File: src/rtl/ins_fetch.sv
// Instruction fetch stage: PC, single-outstanding memory request, one-entry skid
// buffer for stalled acks, and the IF/ID pipeline register feeding decode.
module ins_fetch #(
    parameter logic [31:0] RESET_PC = 32'h0000_0000
) (
    input  logic        clk,
    input  logic        rstn,
    input  logic        iStall,
    input  logic        iBranchTaken,
    input  logic [31:0] iBranchTarget,
    output logic        oImemReq,
    output logic [31:0] oImemAddr,
    input  logic        iImemAck,
    input  logic [31:0] iImemData,
    output logic [31:0] oins,
    output logic [31:0] oPCPlus4,
    output logic        oValid
);

    typedef enum logic [1:0] {
        FETCH = 2'd0,
        BUF   = 2'd1,
        DRAIN = 2'd2
    } state_e;

    state_e      state_q, state_d;
    logic [31:0] pc_q, pc_d;
    logic [31:0] req_addr_q, req_addr_d;
    logic [31:0] buf_ins_q, buf_ins_d;
    logic [31:0] buf_pcp4_q, buf_pcp4_d;
    logic [31:0] ins_q, ins_d;
    logic [31:0] pcp4_q, pcp4_d;
    logic        valid_q, valid_d;

    logic [31:0] pc_plus4;
    logic [31:0] branch_pc;
    logic        fetch_ack;

    assign pc_plus4  = pc_q + 32'd4;
    assign branch_pc = {iBranchTarget[31:2], 2'b00};
    assign fetch_ack = (state_q == FETCH) && iImemAck;

    // ------------------------------------------------------------------
    // FSM: state register
    // ------------------------------------------------------------------
    // NOTE: sequential state uses non-blocking assignments so every register
    // samples pre-edge values regardless of statement order.
    always_ff @(posedge clk) begin
        if (rstn) begin
            state_q <= FETCH;
        end else begin
            state_q <= state_d;
        end
    end

    // ------------------------------------------------------------------
    // FSM: next-state logic
    // ------------------------------------------------------------------
    // NOTE: every combinational output gets a default first, so no path can
    // leave it unassigned and infer a latch.
    always_comb begin
        state_d = state_q;
        unique case (state_q)
            FETCH: begin
                if (iBranchTaken) begin
                    state_d = iImemAck ? FETCH : DRAIN;
                end else if (iImemAck && iStall) begin
                    state_d = BUF;
                end
            end
            BUF: begin
                if (iBranchTaken || !iStall) begin
                    state_d = FETCH;
                end
            end
            DRAIN: begin
                if (iImemAck) begin
                    state_d = FETCH;
                end
            end
            default: state_d = FETCH;
        endcase
    end

    // ------------------------------------------------------------------
    // FSM: outputs to instruction memory
    // ------------------------------------------------------------------
    // DRAIN keeps presenting the abandoned address until its ack retires it.
    always_comb begin
        oImemReq  = 1'b0;
        oImemAddr = pc_q;
        unique case (state_q)
            FETCH: oImemReq = !rstn;
            BUF:   oImemReq = 1'b0;
            DRAIN: begin
                oImemReq  = !rstn;
                oImemAddr = req_addr_q;
            end
            default: oImemReq = 1'b0;
        endcase
    end

    // ------------------------------------------------------------------
    // Datapath next-state: PC, request address, skid buffer, IF/ID
    // ------------------------------------------------------------------
    always_comb begin
        pc_d       = pc_q;
        req_addr_d = req_addr_q;
        buf_ins_d  = buf_ins_q;
        buf_pcp4_d = buf_pcp4_q;
        ins_d      = ins_q;
        pcp4_d     = pcp4_q;
        valid_d    = valid_q;

        if (state_q == FETCH) begin
            req_addr_d = pc_q;
        end

        if (iBranchTaken) begin
            // Redirect beats stall; any ack data this cycle is wrong-path.
            pc_d       = branch_pc;
            valid_d    = 1'b0;
            buf_ins_d  = 32'h0;
            buf_pcp4_d = 32'h0;
        end else begin
            unique case (state_q)
                FETCH: begin
                    if (iImemAck) begin
                        pc_d = pc_plus4;
                        if (iStall) begin
                            buf_ins_d  = iImemData;
                            buf_pcp4_d = pc_plus4;
                        end else begin
                            ins_d   = iImemData;
                            pcp4_d  = pc_plus4;
                            valid_d = 1'b1;
                        end
                    end else if (!iStall) begin
                        valid_d = 1'b0;
                    end
                end
                BUF: begin
                    if (!iStall) begin
                        ins_d   = buf_ins_q;
                        pcp4_d  = buf_pcp4_q;
                        valid_d = 1'b1;
                    end
                end
                DRAIN: begin
                    // Ack here retires the abandoned request; its data is dropped.
                end
                default: begin
                end
            endcase
        end
    end

    always_ff @(posedge clk) begin
        if (rstn) begin
            pc_q       <= RESET_PC;
            req_addr_q <= RESET_PC;
            buf_ins_q  <= 32'h0;
            buf_pcp4_q <= 32'h0;
            ins_q      <= 32'h0;
            pcp4_q     <= 32'h0;
            valid_q    <= 1'b0;
        end else begin
            pc_q       <= pc_d;
            req_addr_q <= req_addr_d;
            buf_ins_q  <= buf_ins_d;
            buf_pcp4_q <= buf_pcp4_d;
            ins_q      <= ins_d;
            pcp4_q     <= pcp4_d;
            valid_q    <= valid_d;
        end
    end

    assign oins     = ins_q;
    assign oPCPlus4 = pcp4_q;
    assign oValid   = valid_q;

endmodule

File: config.mk
export PLATFORM = asap7
export DESIGN_NAME = ins_fetch
export DESIGN_NICKNAME = d
export VERILOG_FILES = /design/src/rtl/ins_fetch.sv
export SDC_FILE = /design/constraint.sdc
export NUM_CORES = 1
export LEC_CHECK = 0
export BUFFER_PORTS_ARGS = -buffer_cell BUFx2_ASAP7_75t_R
export CAP_MARGIN = 20
export CORE_MARGIN = 3
export CORE_UTILIZATION = 55
export CORNER = WC
export CTS_BUF_LIST = BUFx2_ASAP7_75t_R
export DETAILED_ROUTE_END_ITERATION = 6
export GPL_TIMING_DRIVEN = 0
export MAX_ROUTING_LAYER = M5
export PLACE_DENSITY = 0.79
export RECOVER_POWER = 100
export SKIP_CTS_REPAIR_TIMING = 1
export SYNTH_ARGS = -nofsm -noshare
export SYNTH_HDL_FRONTEND = slang
export SYNTH_SLANG_ARGS = --single-unit
File: constraint.sdc
# times in ps, capacitances in fF
create_clock -name clk -period 800 [get_ports clk]
set_input_delay 120 -clock clk [delete_from_list [all_inputs] [get_ports clk]]
set_output_delay 120 -clock clk [all_outputs]
set_load 1 [all_outputs]
=== After elaboration in Yosys (flattened, before gate mapping) ===
Index checks and enable logic that the tools add are counted.

* Output and inout port bits: 98
* Register bits: 195
* Memories kept: 0
* RAM bits: 0
* Bits in latches: 0
* Input bits: 69
* ROM bits: 0
* Word-level logic and storage cells: 59

* Equal/unequal tests: 9
* Multipliers: 0
* Add/subtract/negate cells: 1
* Muxes and demuxes: 23
* Shift-type cells: 0
* $lt $le $gt $ge: 0
* Bitwise gates (word level): 1
* Divide/modulo/power cells: 0
* Reduce and logical (&&, ||, !) cells: 16

{| class="wikitable"
|+ Operators with widths
! kind !! count
|-
| $mux W32 || 10
|-
| $pmux W32 S2 || 2
|-
| $add A32 B3 Y32 const B || 1
|-
| $mux W2 || 5
|-
| $ne A2 B2 Y1 const B || 5
|-
| $ne A3 B3 Y1 const B || 2
|-
| $pmux W2 S3 || 1
|-
| $reduce_and A2 Y1 || 3
|-
| $reduce_and A3 Y1 || 2
|-
| $reduce_bool A2 Y1 || 3
|-
| $reduce_and A5 Y1 || 1
|-
| $mux W1 || 4
|-
| $reduce_or A2 Y1 || 2
|-
| $eq A2 B1 Y1 const B || 1
|-
| $eq A2 B2 Y1 const B || 1
|-
| $logic_not A1 Y1 || 2
|-
| $logic_not A2 Y1 || 1
|-
| $pmux W1 S2 || 1
|-
| $logic_and A1 B1 Y1 || 1
|-
| $logic_or A1 B1 Y1 || 1
|-
| $not A1 Y1 || 1
|}

=== Logic depth before layout (Yosys ltp) ===
Gate-level depths: netlist (run 1).

* Depth in word-level cells: 4
* Gate-level depth with buffers: 9
* Gate-level depth less buffers: 5

=== Worst setup path before layout (run 1) ===
No wires, ideal clock.

* Path kind: register to register
* Start point: reg pc_q[4]
* End point: reg pc_q[19]
* Slack: 319.1 ps
* Library setup time: 29.8 ps
* Path buffers: 2
* Data required time: 770.2 ps
* Period minus slack after synthesis: 480.9 ps
* Arrival: 451.1 ps
* Cell stages (with the launch flop): 8
* Path through: DFFHQNx1 > BUFx6f > OR5x2 > BUFx6f > NOR3x1 > AND5x1 > XNOR2x2 > OAI22x1

* Longest elaborated chain between the ends: 4

{| class="wikitable"
|+ Ends and longest elaborated chain
! what !! line !! source
|-
| from (decl) || 27 || <nowiki>logic [31:0] pc_q, pc_d;</nowiki>
|-
| from (signal assigned) || 168 || <nowiki>pc_q <= pc_d;</nowiki>
|-
| $add A32 B3 Y32 || 39 || <nowiki>assign pc_plus4 = pc_q + 32'd4;</nowiki>
|-
| $mux W32 || 128 || <nowiki>if (iImemAck) begin</nowiki>
|-
| $mux W32 || 126 || <nowiki>unique case (state_q)</nowiki>
|-
| $mux W32 || 119 || <nowiki>if (iBranchTaken) begin</nowiki>
|}

No other way between the ends. The select of a mux whose other input is x is not followed.
A chain may end at the register's enable or synchronous reset.

=== Worst setup path in the final report (run 1) ===
* Start point: reg state_q[0]
* End point: out oImemAddr[2]

* Longest elaborated chain between the ends: 2

{| class="wikitable"
|+ Ends and longest elaborated chain
! what !! line !! source
|-
| from (decl) || 26 || <nowiki>state_e state_q, state_d;</nowiki>
|-
| from (signal assigned) || 52 || <nowiki>state_q <= state_d;</nowiki>
|-
| $eq A2 B2 Y1 || 92 || <nowiki>unique case (state_q)</nowiki>
|-
| $mux W32 || 92 ||
|-
| to (decl) || 12 || <nowiki>output logic [31:0] oImemAddr,</nowiki>
|}

No other way between the ends.

==> metrics.cfg, run 1 <==
[layout]
layout-drive-gt1-share_pct=45.3
diodes=0
finalInstanceArea_um2=165
layout_common_cells=BUFx2 (365), DFFHQNx1 (187), OA211x2 (131)
nets=1387
stdcell_count=1449
area_delta_synth_final_pct=13.9
final_common_cell=BUFx2

[critical_path]
path_max_fanout=10
end_kind=primary output
setup.worst_path.start_class=flop
cp.required_ps=680
critPathKind=reg2out
arrival_ps=524

[sta]
rsz0062_at_grt=no
fin_crit_sh_pct=80.5
max_slew_margin_pct=51.6
worst_slew_pin_slew_ps=155
finalSetupViolCount=0
max_freq_mhz=1550
setup_tns_ps=0
drv_slew=0
min_period_ps=644
hold_viol=0
clock_skew_ps=16.9

[placed_design]
dp.cells=1405
io_buffers=159
hpwl_mm=2.97
place_area_um2=160
gp_congestion=0.623

[floorplan]
die_w_um=22.2
die-area_um2=495
pin_count=167
die_y_um=22.2
initial_core_util_pct=56.2
rows=59
core_um2=258

[drt]
first_pass_iters=4
routed_via_density=7.69
wl_m4_um=508
wl_per_cell_um=2.65
drt-total-wl_mm=3.84
dr_wl_m3_mm=1.77
wl_m2_mm=1.43
antenna_left=0
drc=0
drt_iter0_markers=203
vias=11100

[power_and_ir_drop]
netSwitchingPower_w=0.000143
p_sw_share_pct=31.8
p_int_w=0.000305
seq_power_share_pct=53.3
combPwrFrac_pct=19.8
clockPowerShare_pct=26.9
leakage_nw=2080
peakVddDrop_mv=1.60
power.density_mw_per_mm2=2730

[clock_tree]
clock_sinks=187
clk_path_buf_depth=2
htree_num_levels=4
cts_tree=built
cts_inserted_buffers=17
clkSlewWorstSetupHoldPaths_ps=89
cts-root-buf=BUFx2
clock_latency_ps=144

[yosys]
yosys.cell_types.count=43
ys_seq_area_share_pct=37.6
syn_area_um2=145
synth-seq-cells=187
ys_warn_count=1
ys_top_cells_by_area=DFFHQNx1 (38%), OA211x2 (11%), BUFx2 (8.5%), NAND2x1 (7.5%), AOI211x1 (5.9%)
syn-instance-count=1125
synth_top_area_share_pct=37.6
avgSynthCellArea_um2=0.129
yosys_most_used_dff=DFFHQNx1
synth_top_area_cell=DFFHQNx1
postSynth.asyncResetShare_pct=0

[job]
maxCapViolCount=0

[grt]
grt_overflow=0
grt_usage_pct=11.6
grt_pass1_wl_mm=5.67
grt_pass1_vias=9677
grt_max_degree=20

[run_status]
status=finished, final reports clean

[min_path]
hold_class=in2reg

layout make-up:
| cell class | instances | area [µm²] |
|---|---|---|
| Fill cell | 1457 | 92.8 |
| Multi-Input combinational cell | 636 | 71.1 |
| Sequential cell | 187 | 54.5 |
| Buffer | 184 | 13.9 |
| Timing Repair Buffer | 171 | 12.5 |
| Inverter | 117 | 5.12 |
| Tap cell | 118 | 3.44 |
| Clock inverter | 15 | 3.30 |
| Clock buffer | 17 | 1.24 |
| Tie cell | 4 | 0.175 |
synthesized netlist by cell type, drive strengths merged (2+ instances only):
master	instances
AND2	15
AND3	46
AND4	2
AND5	2
AO21	19
AO22	9
AO221	4
AO32	6
AOI21	32
AOI211	49
AOI22	11
AOI221	3
BUF	184
DFFHQN	187
INV	117
NAND2	124
NOR2	20
NOR3	3
OA21	34
OA211	131
OA222	2
OA31	3
OAI21	22
OAI22	9
OR2	12
OR3	33
OR4	20
OR5	7
XNOR2	14
power by group through the flow:
stage | Clock, W | Sequential [W] | Combinational (W)
after global routing | 0.000129 | 0.000241 | 0.0000942
after CTS | 0.000122 | 0.000240 | 0.0000893
final | 0.000121 | 0.000240 | 0.0000892
after floorplan | 0 | 0.000247 | 0.0000643
after detailed placement | 0 | 0.000249 | 0.0000888
after global placement | 0 | 0.000249 | 0.0000882
worst max-delay path, cell delays in order (launching register included):
cell and delay [ps]:
DFFHQNx1 123, BUFx2 70, NAND2x1 44, BUFx2 76
AOI21x1 24, BUFx2 36
logic make-up after synthesis:
group / synth area share (%)
compound gates: 29.4
buf+inv: 13.4
simple gates: 17.9
flops: 37.6
xor+xnor: 1.70
other cells: 0.0301
registers in the layout, indices dropped and copies added, names as in the netlist:
signal / flops
oins: 32
pc_q: 30
req_addr_q: 30
oPCPlus4: 30
buf_pcp4_q: 30
buf_ins_q: 32
state_q: 2
oValid: 1
through the flow:
stage                     utilization, %  hold slack [ps]  setup slack (ps)  power (W)
after floorplan                        -             81.8               319   0.000312
after global placement              62.1             84.6               269   0.000337
after detailed placement            62.1             84.9               263   0.000338
after CTS                           63.9            -14.7               155   0.000452
after global routing                64.0             1.97               128   0.000465
final                               64.0             18.0               156   0.000451
metal layers:
metal | global-route usage (%) | share of wire [%]
M7 | - | 0
M6 | - | 0
M5 | 2.15 | 3.4
M4 | 3.48 | 13
M3 | 17.2 | 46
M2 | 20.7 | 37
final timing paths:
| kind | startpoint | end | slack [ps] | cells after the start |
|---|---|---|---|---|
| worst max-delay path | state_q[0] | oImemAddr[2] | 156 | 5 |
| worst min-delay path | iBranchTarget[26] | pc_q[26] | 18 | 4 |
| worst min register to register | oins[12] | oins[12] | 83 | 1 |
| worst max register to register | pc_q[8] | pc_q[24] | 226 | 8 |
Power figures use the tool's default switching activity.
==> run 2: changes to the inputs <==
- CORE_UTILIZATION: 55 -> 54
- PLACE_DENSITY: 0.79 -> 0.8
- clock period: 800 -> 580 ps (I/O delays scaled with it)
==> run 2 against run 1 <==
Against the previous run: setup slack got worse by 140 ps; routed wire length grew 0.81%; final cell count rose by 4.1%; utilization rose by 0.45 points; count of clock-buffer cells in the layout up 1.
==> metrics.cfg, run 2 (same netlist as run 1, synthesis figures left out) <==
[clock_tree]
htree_num_levels=4  ; unchanged
clock_latency_ps=140  ; -4 ps
cts-root-buf=BUFx2
clkSlewWorstSetupHoldPaths_ps=74  ; -15 ps
clock_sinks=187  ; unchanged
cts_inserted_buffers=17  ; unchanged
clk_path_buf_depth=2  ; unchanged
cts_tree=built

[run_status]
status=finished, final reports clean

[floorplan]
die-area_um2=501  ; +1.3%
pin_count=167  ; unchanged
rows=59  ; unchanged
initial_core_util_pct=55.7  ; -0.56 points
die_y_um=22.4  ; +0.67%
die_w_um=22.4  ; +0.67%
core_um2=261  ; +1.0%

[power_and_ir_drop]
clockPowerShare_pct=23.9  ; -3.0 points
seq_power_share_pct=54.8  ; +1.5 points
power.density_mw_per_mm2=3590  ; +32%
netSwitchingPower_w=0.000184  ; +28%
combPwrFrac_pct=21.2  ; +1.4 points
p_int_w=0.000417  ; +37%
leakage_nw=2120  ; +2.4%
peakVddDrop_mv=2.34  ; +47%
p_sw_share_pct=30.5  ; -1.3 points

[critical_path]
crit_slowest_cell=DFFHQNx1
rrSetupSlack_ps=11  ; -214 ps
path_depth=6  ; +1
cp.required_ps=691  ; +11 ps
r2r-start=pc_q[6]
end_kind=flop
arrival_ps=680  ; +156 ps
r2r-end=pc_q[19]
critPathBufInv=1  ; -2
path_max_fanout=10  ; unchanged
cp_top_family=simple AND/OR/NAND/NOR gates
critPathLaunch=pc_q[6]
max_stage_delay_ps=124  ; about the same
critPathKind=reg2reg
reg2reg_depth=6  ; -2
setup.worst_path.start_class=flop
crit_chain=OR5x2, BUFx2, NOR3x1, AND5x1, XNOR2x2, OAI22x1
crit_path_end=pc_q[19]

[layout]
final_common_cell=BUFx2
post-route-util_pct=64.5  ; +0.45 points
layout_common_cells=BUFx2 (419), DFFHQNx1 (187), OA211x2 (131)
finalInstanceArea_um2=168  ; +1.7%
diodes=0  ; unchanged
nets=1446  ; +4.3%
area_delta_synth_final_pct=15.8
layout-drive-gt1-share_pct=47.7  ; +2.4 points

[placed_design]
io_buffers=159  ; unchanged
pre_cts_ws_ps=43.3  ; -220 ps
place_area_um2=160  ; unchanged
gp_congestion=0.628  ; +0.72%
hpwl_mm=2.99  ; +0.66%

[sta]
hold_viol=0  ; unchanged
worst_slew_pin_slew_ps=114  ; -41.2 ps
fin_crit_sh_pct=98.0
finalSetupViolCount=0  ; unchanged
fin_ws_ps=11.3  ; -145 ps
drv_slew=0  ; unchanged
max_slew_margin_pct=64.5  ; +13 points
max_freq_mhz=1760
clock_skew_ps=14.5  ; -2.42 ps
rsz0062_at_grt=no
setup_tns_ps=0  ; unchanged
min_period_ps=569

[min_path]
hold_class=in2reg

[grt]
grt_usage_pct=11.5  ; -0.14 points
grt_pass1_vias=9778  ; +1.0%
grt_max_degree=17  ; -15%
grt_pass1_wl_mm=5.68  ; +0.12%
grt_overflow=0  ; unchanged

[drt]
vias=11400  ; +2.0%
drc=0  ; unchanged
drt-total-wl_mm=3.87  ; +0.81%
wl_per_cell_um=2.56  ; -3.1%
routed_via_density=7.54  ; -2.0%
drt_iter0_markers=217  ; +6.9%
antenna_left=0  ; unchanged
first_pass_iters=4  ; unchanged

[job]
maxCapViolCount=0  ; unchanged

## run 2: final cells by class
type	count	area [µm²]
clock inverter	14	1.62
clock buffer	18	1.31
tap	118	3.44
fill	1407	92.6
inverter	117	5.13
multi-input combinational	636	71.1
timing repair buffer	230	16.8
sequential	187	54.5
buffer	184	14.0
tie	4	0.175
## run 2: how the worst min path moves through the flow
stage / start / to / cells after the start
after global placement: buf_pcp4_q[18] / buf_pcp4_q[18] / 1
after floorplan: buf_pcp4_q[18] / buf_pcp4_q[18] / 1
after CTS: iBranchTarget[31] / pc_q[31] / 3
after global routing: iBranchTarget[31] / pc_q[31] / 5
final: iBranchTarget[3] / pc_q[3] / 3
after detailed placement: oins[6] / oins[6] / 1
## run 2: through the flow
stage               hold WS [ps]  total power, W  std cells
global placement            85.0        0.000464       1405
global route              -0.117        0.000622       1508
CTS                        -41.0        0.000598       1437
detailed placement          84.9        0.000465       1405
finish                      11.2        0.000604       1508
floorplan                   81.8        0.000429       1128
## run 2: power by group through the flow
| stage | Combinational, W | Clock [W] | Sequential, W |
|---|---|---|---|
| 6_report | 0.000128 | 0.000145 | 0.000331 |
| 5_1_grt | 0.000135 | 0.000154 | 0.000332 |
| 4_1_cts | 0.000123 | 0.000145 | 0.000331 |
| 3_5_place_dp | 0.000122 | 0 | 0.000343 |
| 3_3_place_gp | 0.000121 | 0 | 0.000343 |
| 2_1_floorplan | 0.0000882 | 0 | 0.000341 |
## run 2: routing by layer
| metal | GRT usage [%] | wire length [µm] | vias up |
|---|---|---|---|
| M1 | - | - | 4315 |
| M2 | 20.4 | 1410 | 6128 |
| M3 | 17.0 | 1820 | 831 |
| M4 | 3.50 | 528 | 94 |
| M5 | 2.10 | 112 | 0 |
| M6 | - | 0 | 0 |
| M7 | - | 0 | - |
## run 2: worst reg2reg max path, delay by kind of cell (launching register included)
| family | cells | stage delay [ps] |
|---|---|---|
| compound gates | 1 | 22 |
| xor+xnor | 1 | 73 |
| buf+inv | 1 | 63 |
| flops | 1 | 124 |
| simple gates | 3 | 260 |
==> run 3: changes to the inputs <==
- CORE_UTILIZATION: 54 -> 55
- PLACE_DENSITY: 0.8 -> 0.79
- clock period: 580 -> 670 ps (I/O delays scaled with it)
==> run 3 against run 2 <==
Against the previous run: sequential share of layout area fell by 0.059 points; utilization rose by 0.76 points; sequential cell count did not move; global-route usage rose by 0.14 points; design area rose by 0.18%; clock skew rose by 2.9 ps; critical endpoint is now oImemAddr[2].
==> metrics.cfg, run 3 (same netlist as run 1, synthesis figures left out) <==
[floorplan]
die_w_um=22.2  ; -0.67%
pin_count=167  ; unchanged
core_um2=258  ; -0.99%
die-area_um2=495  ; -1.3%
initial_core_util_pct=56.2  ; +0.56 points
rows=59  ; unchanged
die_y_um=22.2  ; -0.67%

[critical_path]
crit_top_cell=BUFx2
setup.worst_path.start_class=flop
path_max_fanout=10  ; unchanged
rrSetupSlack_ps=95  ; +84 ps
crit_chain=BUFx2, NAND2x1, BUFx2, AOI21x1, BUFx2
max_stage_delay_ps=123  ; about the same
cp_top_family=buffers and inverters
cp.required_ps=570  ; -121 ps
arrival_ps=523  ; -157 ps
r2r-end=oPCPlus4[21]
critPathBufInv=3  ; +2
r2r-start=state_q[1]
reg2reg_depth=7  ; +1
critPathKind=reg2out
critPathLaunch=state_q[0]
end_kind=primary output
path_depth=5  ; -1
crit_slowest_cell=DFFHQNx1

[layout]
diodes=0  ; unchanged
layout_common_cells=BUFx2 (408), DFFHQNx1 (187), OA211x2 (131)
nets=1430  ; -1.1%
post-route-util_pct=65.3  ; +0.76 points
final_common_cell=BUFx2
multi_input_area_um2=71.1  ; unchanged
seqCellArea_um2=54.5  ; unchanged
nFillCells=1455  ; +3.4%
layout-drive-gt1-share_pct=47.0  ; -0.68 points
area_delta_synth_final_pct=16.0

[sta]
max_slew_margin_pct=50.8  ; -14 points
clock_skew_ps=17.3  ; +2.88 ps
drv_slew=0  ; unchanged
worst_slew_pin_slew_ps=158  ; +44.0 ps
fin_crit_sh_pct=93.0
finalSetupViolCount=0  ; unchanged
setup_tns_ps=0  ; unchanged
rsz0062_at_grt=no
hold_viol=0  ; unchanged
min_period_ps=623
max_freq_mhz=1600

[power_and_ir_drop]
peakVddDrop_mv=1.91  ; -19%
netSwitchingPower_w=0.000173  ; -6.3%
power.density_mw_per_mm2=3220  ; -10%
clockPowerShare_pct=26.7  ; +2.8 points
seq_power_share_pct=53.0  ; -1.8 points
p_sw_share_pct=31.9  ; +1.3 points
p_int_w=0.000367  ; -12%
combPwrFrac_pct=20.3  ; -0.9 points
leakage_nw=2120  ; -0.39%

[clock_tree]
clkSlewWorstSetupHoldPaths_ps=91  ; +17 ps
htree_num_levels=4  ; unchanged
cts-root-buf=BUFx2
cts_inserted_buffers=17  ; unchanged
clk_path_buf_depth=2  ; unchanged
cts_tree=built
clock_latency_ps=144  ; +4 ps
clock_sinks=187  ; unchanged

[drt]
vias=11400  ; -0.026%
first_pass_iters=4  ; unchanged
routed_via_density=7.62  ; +1.0%
drt_iter0_markers=207  ; -4.6%
drc=0  ; unchanged
wl_per_cell_um=2.60  ; +1.4%
dr_wl_m3_mm=1.82  ; about the same
wl_m4_um=507  ; -4.0%
wl_m2_mm=1.44  ; +2.3%
drt-total-wl_mm=3.88  ; +0.28%
antenna_left=0  ; unchanged

[grt]
grt_busiest_layer=M2
grt_usage_pct=11.6  ; +0.14 points
grt_pass1_vias=9677  ; -1.0%
grt.m4_usage_pct=3.48  ; -0.023 points
grtUsagem2_pct=20.7  ; +0.28 points
grt_pass1_wl_mm=5.67  ; -0.12%
gr-usage-m3_pct=17.2  ; +0.17 points
grt_overflow=0  ; unchanged
grt_max_degree=20  ; +3

[min_path]
hold_class=in2reg
min_path_cells=4  ; +1
min_to=oins[18]
min_from=iImemData[18]

[placed_design]
hpwl_mm=2.97  ; -0.66%
io_buffers=159  ; unchanged
gp_congestion=0.623  ; -0.72%

[run_status]
status=finished, final reports clean

[job]
maxCapViolCount=0  ; unchanged

==> run 3: cell types whose count changed in the layout (fill, tap and decap cells not counted) <==
cell          change
BUFx3             -5
BUFx2            -11
BUFx4f            -1
CKINVDCx6p67      +1
INVx4             +3
INVx6             +1
INVx5             -3
CKINVDCx8         +5
INVx1             +1
INVx2             -7
==> run 3: power groups by stage <==
stage	Clock (W)	Combinational [W]	Sequential, W
after detailed placement	0	0.000106	0.000297
after CTS	0.000146	0.000106	0.000287
after floorplan	0	0.0000766	0.000295
after global placement	0	0.000105	0.000297
final	0.000145	0.000110	0.000287
after global routing	0.000154	0.000116	0.000288
==> run 3: worst register-to-register path, stage delays in order, from the launching register on <==
cell,delay [ps]
DFFHQNx1,96
INVx1,82
AO211x2,89
OR2x2,38
BUFx2,44
BUFx2,66
BUFx2,76
OA31x2,67
==> run 3: routing by layer <==
metal,share of wire [%],up-vias
M1,-,4284
M2,37,6104
M3,47,875
M4,13,102
M5,2.9,0
M6,0,0
M7,0,-
==> run 3: worst max path at each step <==
stage / end
4_1_cts: oImemAddr[28]
3_5_place_dp: oPCPlus4[30]
2_1_floorplan: pc_q[19]
6_report: oImemAddr[2]
5_1_grt: oImemAddr[28]
3_3_place_gp: oPCPlus4[30]
==> run 3: layout make-up <==
cell class	instances	share of cell area, %
Clock inverter	15	1.96
Timing Repair Buffer	214	9.26
Inverter	117	3.04
Tap cell	118	2.04
Clock buffer	17	0.736
Buffer	184	8.27
Multi-Input combinational cell	636	42.2
Tie cell	4	0.104
Sequential cell	187	32.4
==> run 3: through the flow <==
stage	setup slack (ps)	power (W)	hold slack (ps)	cell area [µm²]	cells
2_1_floorplan	189	0.000372	81.8	145	1128
3_3_place_gp	144	0.000402	84.6	160	1405
3_5_place_dp	137	0.000403	84.9	160	1405
4_1_cts	44.1	0.000539	-34.2	165	1437
5_1_grt	18.0	0.000558	0.00537	168	1492
6_report	46.8	0.000542	9.49	168	1492
